--- config.mk ---
export PLATFORM = asap7
export DESIGN_NAME = layer_compositor_pipe
export DESIGN_NICKNAME = d
export VERILOG_FILES = /design/src/rtl/layer_compositor_pipe.sv
export SDC_FILE = /design/constraint.sdc
export NUM_CORES = 1
export LEC_CHECK = 0
export BUFFER_PORTS_ARGS = -buffer_cell BUFx4_ASAP7_75t_R
export CAP_MARGIN = 30
export CORE_MARGIN = 1.2
export CORE_UTILIZATION = 29
export CORNER = TC
export CTS_BUF_LIST = BUFx4_ASAP7_75t_R BUFx8_ASAP7_75t_R
export DETAILED_ROUTE_END_ITERATION = 12
export PLACE_DENSITY = 0.68
export SETUP_SLACK_MARGIN = 10.0
export SKIP_CTS_REPAIR_TIMING = 1
export SYNTH_ARGS = -nofsm -noshare
export SYNTH_HDL_FRONTEND = slang
export SYNTH_SLANG_ARGS = --single-unit
--- constraint.sdc ---
# times in ps, capacitances in fF
create_clock -name i_clk -period 390 [get_ports i_clk]
set_input_delay 78 -clock i_clk [delete_from_list [all_inputs] [get_ports i_clk]]
set_output_delay 78 -clock i_clk [all_outputs]
set_load 0.5 [all_outputs]
--- src/rtl/layer_compositor_pipe.sv ---
// Priority compositor: merges NUM_LAYERS layers over a background with 2-cycle latency and per-frame collision report.
// Optional 50% blend of the winner with the layer beneath it when LAYER_COMPOSITOR_BLEND_EN is defined.
module layer_compositor_pipe #(
  parameter int NUM_LAYERS = 16,
  parameter int COLOR_W    = 8,
  localparam int IDX_W     = $clog2(NUM_LAYERS)
) (
  input  logic                              i_clk,
  input  logic                              i_rst_n,
  input  logic                              i_pix_valid,
  input  logic                              i_v_sync,
  input  logic [NUM_LAYERS-1:0]             i_layer_en,
  input  logic [NUM_LAYERS-1:0]             i_layer_hit,
  input  logic [NUM_LAYERS*3*COLOR_W-1:0]   i_layer_rgb,
  input  logic [3*COLOR_W-1:0]              i_bg_rgb,
  input  logic [NUM_LAYERS-1:0]             i_blend,
  output logic                              o_pix_valid,
  output logic                              o_v_sync,
  output logic [COLOR_W-1:0]                o_red,
  output logic [COLOR_W-1:0]                o_green,
  output logic [COLOR_W-1:0]                o_blue,
  output logic [IDX_W-1:0]                  o_top_layer,
  output logic                              o_bg,
  output logic [NUM_LAYERS-1:0]             o_collide,
  output logic                              o_collide_stb
);

  localparam int PIX_W = 3*COLOR_W;

  logic [NUM_LAYERS-1:0] vis;
  logic                  win_found;
  logic [IDX_W-1:0]      win_idx;
  logic                  under_found;
  logic [IDX_W-1:0]      under_idx;
  logic [PIX_W-1:0]      win_rgb;
  logic [PIX_W-1:0]      under_rgb;

  assign vis = i_layer_hit & i_layer_en;

  // Scan from lowest priority upward; each new hit pushes the previous winner down to "under".
  always_comb begin
    win_found   = 1'b0;
    win_idx     = '0;
    under_found = 1'b0;
    under_idx   = '0;
    for (int k = NUM_LAYERS-1; k >= 0; k--) begin
      if (vis[k]) begin
        under_found = win_found;
        under_idx   = win_idx;
        win_found   = 1'b1;
        win_idx     = k[IDX_W-1:0];
      end
    end
  end

  assign win_rgb   = win_found   ? i_layer_rgb[win_idx*PIX_W +: PIX_W]   : i_bg_rgb;
  assign under_rgb = under_found ? i_layer_rgb[under_idx*PIX_W +: PIX_W] : i_bg_rgb;

  logic             s1_valid;
  logic             s1_vs;
  logic             s1_bg;
  logic             s1_blend;
  logic [IDX_W-1:0] s1_idx;
  logic [PIX_W-1:0] s1_win_rgb;
  logic [PIX_W-1:0] s1_under_rgb;

  always_ff @(posedge i_clk) begin
    if (!i_rst_n) begin
      s1_valid     <= 1'b0;
      s1_vs        <= 1'b0;
      s1_bg        <= 1'b0;
      s1_blend     <= 1'b0;
      s1_idx       <= '0;
      s1_win_rgb   <= '0;
      s1_under_rgb <= '0;
    end else begin
      s1_valid     <= i_pix_valid;
      s1_vs        <= i_v_sync;
      s1_bg        <= ~win_found;
      s1_blend     <= win_found & i_blend[win_idx];
      s1_idx       <= win_idx;
      s1_win_rgb   <= win_rgb;
      s1_under_rgb <= under_rgb;
    end
  end

  logic [PIX_W-1:0] final_rgb;

`ifdef LAYER_COMPOSITOR_BLEND_EN
  logic [PIX_W-1:0] blend_rgb;

  for (genvar c = 0; c < 3; c++) begin : g_avg
    logic unused_lsb;
    assign {blend_rgb[c*COLOR_W +: COLOR_W], unused_lsb} =
      {1'b0, s1_win_rgb[c*COLOR_W +: COLOR_W]} + {1'b0, s1_under_rgb[c*COLOR_W +: COLOR_W]};
  end

  assign final_rgb = (s1_blend && !s1_bg) ? blend_rgb : s1_win_rgb;
`else
  logic unused_blend;
  assign unused_blend = s1_blend ^ (^s1_under_rgb);
  assign final_rgb    = s1_win_rgb;
`endif

  always_ff @(posedge i_clk) begin
    if (!i_rst_n) begin
      o_pix_valid <= 1'b0;
      o_v_sync    <= 1'b0;
      o_red       <= '0;
      o_green     <= '0;
      o_blue      <= '0;
      o_top_layer <= '0;
      o_bg        <= 1'b0;
    end else begin
      o_pix_valid <= s1_valid;
      o_v_sync    <= s1_vs;
      o_red       <= final_rgb[3*COLOR_W-1:2*COLOR_W];
      o_green     <= final_rgb[2*COLOR_W-1:COLOR_W];
      o_blue      <= final_rgb[COLOR_W-1:0];
      o_top_layer <= s1_idx;
      o_bg        <= s1_bg;
    end
  end

  logic                    vs_q;
  logic                    rise;
  logic [NUM_LAYERS-1:1]   coll_acc;
  logic [NUM_LAYERS-1:1]   coll_new;

  assign rise     = i_v_sync & ~vs_q;
  assign coll_new = (i_pix_valid && vis[0]) ? vis[NUM_LAYERS-1:1] : '0;

  // The pixel arriving with the v_sync rise belongs to the new frame.
  always_ff @(posedge i_clk) begin
    if (!i_rst_n) begin
      vs_q          <= 1'b1;
      coll_acc      <= '0;
      o_collide     <= '0;
      o_collide_stb <= 1'b0;
    end else begin
      vs_q          <= i_v_sync;
      o_collide_stb <= rise;
      if (rise) begin
        o_collide <= {coll_acc, |coll_acc};
        coll_acc  <= coll_new;
      end else begin
        coll_acc  <= coll_acc | coll_new;
      end
    end
  end

endmodule
==> metrics, run 1 <==
register area share after synthesis between 20% and 30%; total power 1.06 mW; first-pass GRT wire length between 6 and 7 mm; core footprint between 400 and 500 sq um; Mapped Avg Cell Area around 0.11 sq um; CTS tree done; fmax around 2700 MHz; combinational family with the most area after synthesis compound AO/OA/AOI/OAI gates; vias in the first global route 11800; largest net degree at the start of global routing 58; simple-gate share of the synthesized area between 20% and 30%; Die Span X 22.9 microns; dominant cells by area after synthesis DFFHQNx1 (23%), AND2x2 (15%), OA211x2 (14%); WL M2 between 1.5 and 2 mm; Initial Util approximately 29%; post-synthesis cell type count 31; M4 WL 647 microns; Setup-failing EPs final 0; Root Driver BUFx4; leading area contributor after synthesis DFFHQNx1; Buffers on Ports between 400 and 500; outcome finished, final reports clean; Top-Level Pins around 510; worst-margin pin slew roughly 130 ps; Setup crit end kind register; Synth Cell Area between 100 and 150 sq um; final wirelength 4.77 mm; maximum VDD drop between 2 and 2.5 mV; clock skew between 4 and 5 ps; most frequent cells in the layout BUFx4 (500), AND2x2 (210), OA211x2 (149); Setup CP Type in2reg; 1st-pass router iterations 4; Final Hold Vio Count 0; Max-Slew Margin vs Limit between 50% and 60%; WL/cell approximately 2.8 microns; HPWL Detailed ~4.0 mm; drt drc 0; Final min period ~370 ps; CTS buffer count 9; Critical Path RT ~450 ps; Tot GR Track Use between 10% and 20%; die height between 20 and 25 microns; Max Root-Sink Buffers 2; die area 523 sq um; worst-skew pair later-pin latency 66 ps; antenna cell count 0; Vias approximately 12000; total of max-cap violations 0; commonest non-fill, non-tap cell in the layout BUFx4; ANT nets after route 0; crit path max fanout 57; Final nets 2013; xor-xnor portion of the synthesized cell area 0%; post-route clock period utilization a little over nine tenths; GPL Wtd Cong around 0.60; Synth Register Bits 95; share of cells above drive strength 1 68.2%; Num Clock Sinks 95; row count 75; hold slack final approximately 38 ps; clock-pin slew on the worst setup and hold paths a little under 30 ps; Mapped Nets 1543; hold crit path type in2reg; CP Data Arrival Time 434 ps; complex-gate fraction of the synthesized area a little over two fifths; adder-cell share of the synthesized area 0%; Pins Over Slew Limit 0; Layout area overhead 46.4%; Synth Instances roughly 1100; Initial DRC Count approximately 370; critical path launch point type primary input; M3 wire length around 1.9 mm; leak pwr around 170 nW; gr ovfl total 0; share of the synthesized area in the top cell type between 20% and 30%; Final Core Density ~43%; P per Cell Area around 6000 nW/um^2; RSZ-0062 raised after global routing no; synth warn 1; # H-tree levels 3; via/cell ratio roughly 7.2
==> cell type report <==
type	count	area, sq um
timing repair buffer	567	58.8
inverter	100	4.37
fill	2075	235
sequential	95	27.7
clock inverter	4	0.365
clock buffer	11	1.27
tap	150	4.37
multi-input combinational	780	81.2
==> power breakdown <==
part	switching [mW]	internal (mW)
registers	0.00730	0.322
logic	0.216	0.356
clock network	0.0995	0.0645
==> cell usage after synthesis <==
library cell	n
BUFx2	90
NOR3x1	1
AND3x1	15
AND2x2	210
OA211x2	149
AND2x4	1
BUFx3	14
OA21x2	48
DFFHQNx1	95
AOI211x1	8
AOI21x1	2
AO32x1	18
AOI22x1	6
BUFx6f	4
NOR2x1	5
AO211x2	1
AO22x1	3
AO21x1	125
AND4x1	7
AO222x2	1
OR3x1	37
OA31x2	11
OR2x2	23
OAI21x1	4
OR4x1	4
NAND2x1	32
AO22x2	13
NAND3x1	1
INVx1	100
OA22x2	22
AO221x1	33
==> worst paths after layout <==
| check | startpoint | to | slack, ps | depth (start not counted) |
|---|---|---|---|---|
| setup / recovery | i_layer_hit[15] | final_rgb[6] | 16 | 10 |
| hold / removal | i_pix_valid | s1_valid | 38 | 2 |
| setup reg to reg | vs_q | o_collide[6] | 181 | 4 |
| hold reg to reg | final_rgb[6] | o_blue[6] | 54 | 2 |
==> worst max-delay path, cell delays in order <==
cell and delay (ps):
BUFx4 25, AO22x2 30, OA211x2 35, OA21x2 37
BUFx24 34, AND2x2 42, OR3x1 28, OA211x2 37
OA31x2 28, AO22x2 27
==> state kept, by name, indices dropped and copies added (netlist names) <==
| name | cells |
|---|---|
| o_green | 8 |
| o_top_layer | 4 |
| s1_vs | 1 |
| o_bg | 1 |
| final_rgb | 24 |
| o_red | 8 |
| o_pix_valid | 1 |
| vs_q | 1 |
| o_v_sync | 1 |
| coll_acc | 15 |
| o_blue | 8 |
| o_collide_stb | 1 |
| o_collide | 16 |
| s1_bg | 1 |
| s1_idx | 4 |
| s1_valid | 1 |
==> logic make-up after synthesis <==
group                  Yosys count
and+or+nand+nor                336
buffers and inverters          208
AOI/OAI and AO/OA              444
DFF                             95
==> metrics by stage <==
step,instances,setup slack [ps],TNS [ps],area [sq um]
final,1707,16.4,0,178
after global routing,1707,25.3,0,178
after CTS,1707,35.7,0,178
after detailed placement,1692,-35.7,-587,176
after global placement,1692,-31.3,-562,176
after floorplan,1083,34.7,0,122
==> metal layers <==
metal	vias up	global-route usage, %	part of all wire, %
M7	-	0	0
M2	6218	22.4	36
M5	2	6.40	9.9
M1	4821	-	-
M6	2	0.0704	0.063
M4	296	5.70	14
M3	981	17.8	40
Power figures use the tool's default switching activity.
==> run 2: changes to the inputs <==
--- a/config.mk
+++ b/config.mk
@@ -13,6 +13,7 @@
 export CTS_BUF_LIST = BUFx4_ASAP7_75t_R BUFx8_ASAP7_75t_R
 export DETAILED_ROUTE_END_ITERATION = 12
 export PLACE_DENSITY = 0.68
+export REMOVE_ABC_BUFFERS = 1
 export SETUP_SLACK_MARGIN = 10.0
 export SKIP_CTS_REPAIR_TIMING = 1
 export SYNTH_ARGS = -nofsm -noshare
==> run 2 against run 1 <==
Non-clock buffer count rose by 15. Fmax rose by 5.3%. Global-route usage rose by 0.16 points. Worst setup slack improved by 19 ps. Clock skew fell by 0.85 ps. Combinational power barely moved. Register-to-register slack got worse by 8 ps. Flip-flop and latch count did not move. Total power rose by 0.41%. Sequential power barely moved. Worst hold slack got worse by 2.7 ps. Sequential share of layout area fell by 0.15 points. Critical path type unchanged.
==> metrics, run 2 (synthesis results as in run 1) <==
outcome finished, final reports clean; largest net degree at the start of global routing 69 (+19%); Die Span X 22.9 microns (unchanged); Final Hold Vio Count 0 (unchanged); GPL Wtd Cong 0.573 (-3.8%); Initial DRC Count 291 (-22%); RSZ-0062 raised after global routing no; Layout fillers 2144 (+3.3%); leak pwr 175 nW (+1.1%); worst-margin pin slew 110 ps (-19.0 ps); # H-tree levels 3 (unchanged); P per Cell Area 5950 nW/um^2 (-0.54%); ANT nets after route 0 (unchanged); via/cell ratio 7.37 (+2.1%); clock skew 3.88 ps (-0.851 ps); Max Root-Sink Buffers 2 (unchanged); Pint 0.740 mW (-0.26%); HPWL Detailed 3.88 mm (-3.3%); clock-pin slew on the worst setup and hold paths 30 ps (about the same); row count 75 (unchanged); core footprint 413 sq um (unchanged); critical path launch point type primary input; CTS buffer count 9 (unchanged); vias in the first global route 12200 (+3.5%); switch share 30.8% (+0.47 points); number of flip-flops in the largest register 24 (unchanged); P_sw 0.329 mW (+2.0%); fmax 2820 MHz (+5.3%); Vias 12700 (+3.1%); worst-skew pair later-pin latency 68 ps (about the same); die height 22.9 microns (unchanged); drt drc 0 (unchanged); die area 523 sq um (unchanged); DP Area 178 sq um (+0.74%); post-route clock period utilization 90.9% (-4.8 points); post-route cell area 180 sq um (+0.96%); CTS tree done; Post-Layout Cell Count 1723 (+0.94%); Tot GR Track Use 10.7% (+0.16 points); Pins Over Slew Limit 0 (unchanged); final wirelength 4.78 mm (+0.36%); dpl cells 1707 (+0.89%); most frequent cells in the layout BUFx4 (502), AND2x2 (210), OA211x2 (149); antenna cell count 0 (unchanged); Final nets 2028 (+0.75%); share of cells above drive strength 1 68.5% (+0.32 points); Max-Slew Margin vs Limit 65.6% (+5.9 points); gr ovfl total 0 (unchanged); Setup CP Type in2reg; hold crit path type in2reg; Buffers on Ports 491 (unchanged); Logic pwr share 53.6% (about the same); M3 wire length 1.96 mm (+1.9%); WL M2 1.74 mm (+0.81%); total of max-cap violations 0 (unchanged); Num Clock Sinks 95 (unchanged); commonest non-fill, non-tap cell in the layout BUFx4; maximum VDD drop 1.82 mV (-18%); Setup crit end kind register; clock group share of total power 15.7% (+0.3 points); CP Data Arrival Time 419 ps (-15 ps); crit path max fanout 30 (-47%); 1st-pass router iterations 4 (unchanged); Critical Path RT 455 ps (+4 ps); Root Driver BUFx4; hold slack final 35.2 ps (-2.67 ps); Setup-failing EPs final 0 (unchanged); Initial Util 29.4% (unchanged); Final min period 355 ps (-18.9 ps); WL/cell 2.78 microns (-0.58%); M4 WL 653 microns (+0.93%); Layout area overhead 47.8%; first-pass GRT wire length 6.97 mm (+1.4%); Top-Level Pins 508 (unchanged); Sequential Power Share 30.8% (about the same)
[run 2: cell count changes in the layout (fill, tap and decap cells not counted), sizes merged]
cell | previous run | this run
BUF | 578 | 593
CKINVDC | 0 | 2
INV | 104 | 103
[run 2: path summary, 6_finish.rpt]
kind         slack [ps]             to             from  cells past startpoint
max                  35  final_rgb[11]  i_layer_hit[13]                     10
min                  35   final_rgb[5]      i_bg_rgb[5]                      3
max reg2reg         173   o_collide[9]             vs_q                      4
min reg2reg          58       o_red[0]    final_rgb[16]                      2
[run 2: final cells by class]
cell class	instances	area (sq um)	area share, %
multi-input combinational	780	81.2	45.2
timing repair buffer	582	60.1	33.4
sequential	95	27.7	15.4
inverter	100	4.37	2.43
tap	150	4.37	2.43
clock buffer	11	1.12	0.624
clock inverter	5	0.904	0.503
[run 2: power groups by stage]
stage                     Combinational (mW)  Sequential [mW]  Clock (mW)
final                                  0.573            0.329       0.167
after CTS                              0.575            0.329       0.174
after detailed placement               0.574            0.342           0
after global placement                 0.570            0.342           0
after floorplan                        0.345            0.341           0
after global routing                   0.598            0.330       0.183
[run 2: layer usage]
layer  global-route usage [%]  share of wire [%]  vias to the layer above
M6                          0                  0                        0
M7                          0                  0                        -
M1                          -                  -                     4852
M3                       18.5                 41                      999
M4                       5.89                 14                      302
M2                       22.8                 36                     6548
M5                       5.83                9.1                        0
[run 2: worst max-delay path, stage by stage]
cell	delay, ps
BUFx4	24
AO22x2	29
OA211x2	34
OA21x2	40
BUFx3	42
AND2x2	36
OR3x1	27
OA211x2	39
OA31x2	27
AO22x2	26
[run 2: through the flow]
step | total power, mW | worst slack [ps] | setup TNS (ps) | utilization [%]
global route | 1.11 | 38.4 | 0 | 43.5
detailed placement | 0.916 | -29.5 | -507 | 43.0
global placement | 0.912 | -28.2 | -495 | 43.0
finish | 1.07 | 35.3 | 0 | 43.5
floorplan | 0.686 | -382 | -9068 | -
CTS | 1.08 | 45.7 | 0 | 43.5
==> run 3: changes to the inputs <==
--- a/config.mk
+++ b/config.mk
@@ -12,7 +12,7 @@
 export CORNER = TC
 export CTS_BUF_LIST = BUFx4_ASAP7_75t_R BUFx8_ASAP7_75t_R
 export DETAILED_ROUTE_END_ITERATION = 12
-export PLACE_DENSITY = 0.68
+export PLACE_DENSITY = 0.55
 export REMOVE_ABC_BUFFERS = 1
 export SETUP_SLACK_MARGIN = 10.0
 export SKIP_CTS_REPAIR_TIMING = 1
==> run 3 against run 2 <==
Clock-buffer cell count decreased by 2. Fmax about the same. Sequential power about the same. Non-clock buffer count unchanged. Largest power group unchanged.
==> metrics, run 3 (synthesis results as in run 1) <==
CP Data Arrival Time 418 ps (about the same); GPL Wtd Cong 0.573 (about the same); Tot GR Track Use 10.8% (+0.13 points); Buf/Inv on CP 3 (+1); CP delay by family, top compound AO/OA/AOI/OAI gates; Setup-failing EPs final 0 (unchanged); Buffers on Ports 491 (unchanged); Initial DRC Count 328 (+13%); Vias 12500 (-1.6%); Top-Level Pins 508 (unchanged); total of max-cap violations 0 (unchanged); clock skew 5.48 ps (+1.60 ps); Final Hold Vio Count 0 (unchanged); Critical-path top delay cell AND2x2; core footprint 413 sq um (unchanged); critical path launch point type primary input; Critical Path, Cell by Cell BUFx4, AO22x2, OA211x2, BUFx3, OAI21x1, BUFx10, AND2x2, AO221x1, OA211x2, OR3x1, OA211x2; worst-skew pair later-pin latency 70 ps (+2 ps); Critical Path RT 454 ps (about the same); Setup crit end kind register; hold crit path type in2reg; Final nets 2028 (unchanged); number of flip-flops in the largest register 24 (unchanged); CTS tree done; gr ovfl total 0 (unchanged); RSZ-0062 raised after global routing no; Post-Layout Cell Count 1723 (unchanged); Max Root-Sink Buffers 2 (unchanged); largest net degree at the start of global routing 49 (-29%); 1st-pass router iterations 6 (+2); outcome finished, final reports clean; Max-Slew Margin vs Limit 67.8% (+2.1 points); hold slack final 33.4 ps (-1.77 ps); ANT nets after route 0 (unchanged); leak pwr 176 nW (+0.26%); worst-margin pin slew 103 ps (-6.86 ps); Layout area overhead 47.9% (about the same); first-pass GRT wire length 7.05 mm (+1.1%); Root Driver BUFx4; setup TNS 0 ps (unchanged); most used cell, CP OA211x2; most frequent cells in the layout BUFx4 (500), AND2x2 (210), OA211x2 (149); Pins Over Slew Limit 0 (unchanged); HPWL Detailed 4.00 mm (+3.2%); commonest non-fill, non-tap cell in the layout BUFx4; antenna cell count 0 (unchanged); crit path max fanout 46 (+53%); via/cell ratio 7.25 (-1.6%); vias in the first global route 11900 (-2.2%); # H-tree levels 3 (unchanged); final wirelength 4.87 mm (+1.9%); Initial Util 29.4% (unchanged); dpl cells 1707 (unchanged); Die Span X 22.9 microns (unchanged); Final min period 354 ps (-0.287 ps); Setup CP Type in2reg; total power 1.08 mW (+1.1%); CP peak stage delay 40 ps (-2 ps); die area 523 sq um (unchanged); row count 75 (unchanged); clock-pin slew on the worst setup and hold paths 34 ps (+4 ps); P per Cell Area 6010 nW/um^2 (+1.0%); drt drc 0 (unchanged); die height 22.9 microns (unchanged); Num Clock Sinks 95 (unchanged); WL/cell 2.83 microns (+1.9%); share of cells above drive strength 1 68.5% (unchanged); post-route clock period utilization 90.9% (about the same); maximum VDD drop 2.74 mV (+51%); fmax 2820 MHz (about the same); CTS buffer count 9 (unchanged)
==> run 3: cell types whose count changed in the layout (fill, tap and decap cells not counted), sizes merged <==
| cell | previous run | this run |
|---|---|---|
| INV | 103 | 106 |
| BUF | 593 | 591 |
| CKINVDC | 2 | 1 |
==> run 3: worst paths after layout <==
kind	depth (start not counted)	from	to	slack, ps
max reg2reg	4	vs_q	o_collide[13]	173
max	11	i_layer_en[14]	final_rgb[16]	36
min	2	i_pix_valid	s1_valid	33
min reg2reg	2	final_rgb[20]	o_red[4]	53
==> run 3: through the flow <==
step                cell area (sq um)  setup WS, ps  util [%]
floorplan                         113          -382         -
global placement                  178         -22.7      43.1
detailed placement                178         -23.5      43.1
CTS                               180          54.3      43.5
global route                      180          42.8      43.5
finish                            180          35.6      43.5
==> run 3: metal layers <==
metal  global-route usage (%)  up-vias  routed length, microns  share of wire (%)
M1                          -     4852                       -                  -
M7                          0        -                       0                  0
M5                       6.63        2                     496                 10
M2                       22.0     6360                    1710                 35
M4                       7.06      319                     751                 15
M3                       18.2      960                    1910                 39
M6                          0        0                       0                  0
==> run 3: report_power, final <==
group | switching, mW | internal [mW] | leakage, nW
logic | 0.212 | 0.364 | 152
registers | 0.00706 | 0.322 | 21.3
clock network | 0.120 | 0.0546 | 2.08
==> run 3: layout make-up <==
class                      count  area [sq um]
clock buffer                   9         0.919
timing repair buffer         582          60.3
sequential                    95          27.7
multi-input combinational    780          81.2
inverter                     100          4.37
tap                          150          4.37
fill                        2186           233
clock inverter                 7         0.948
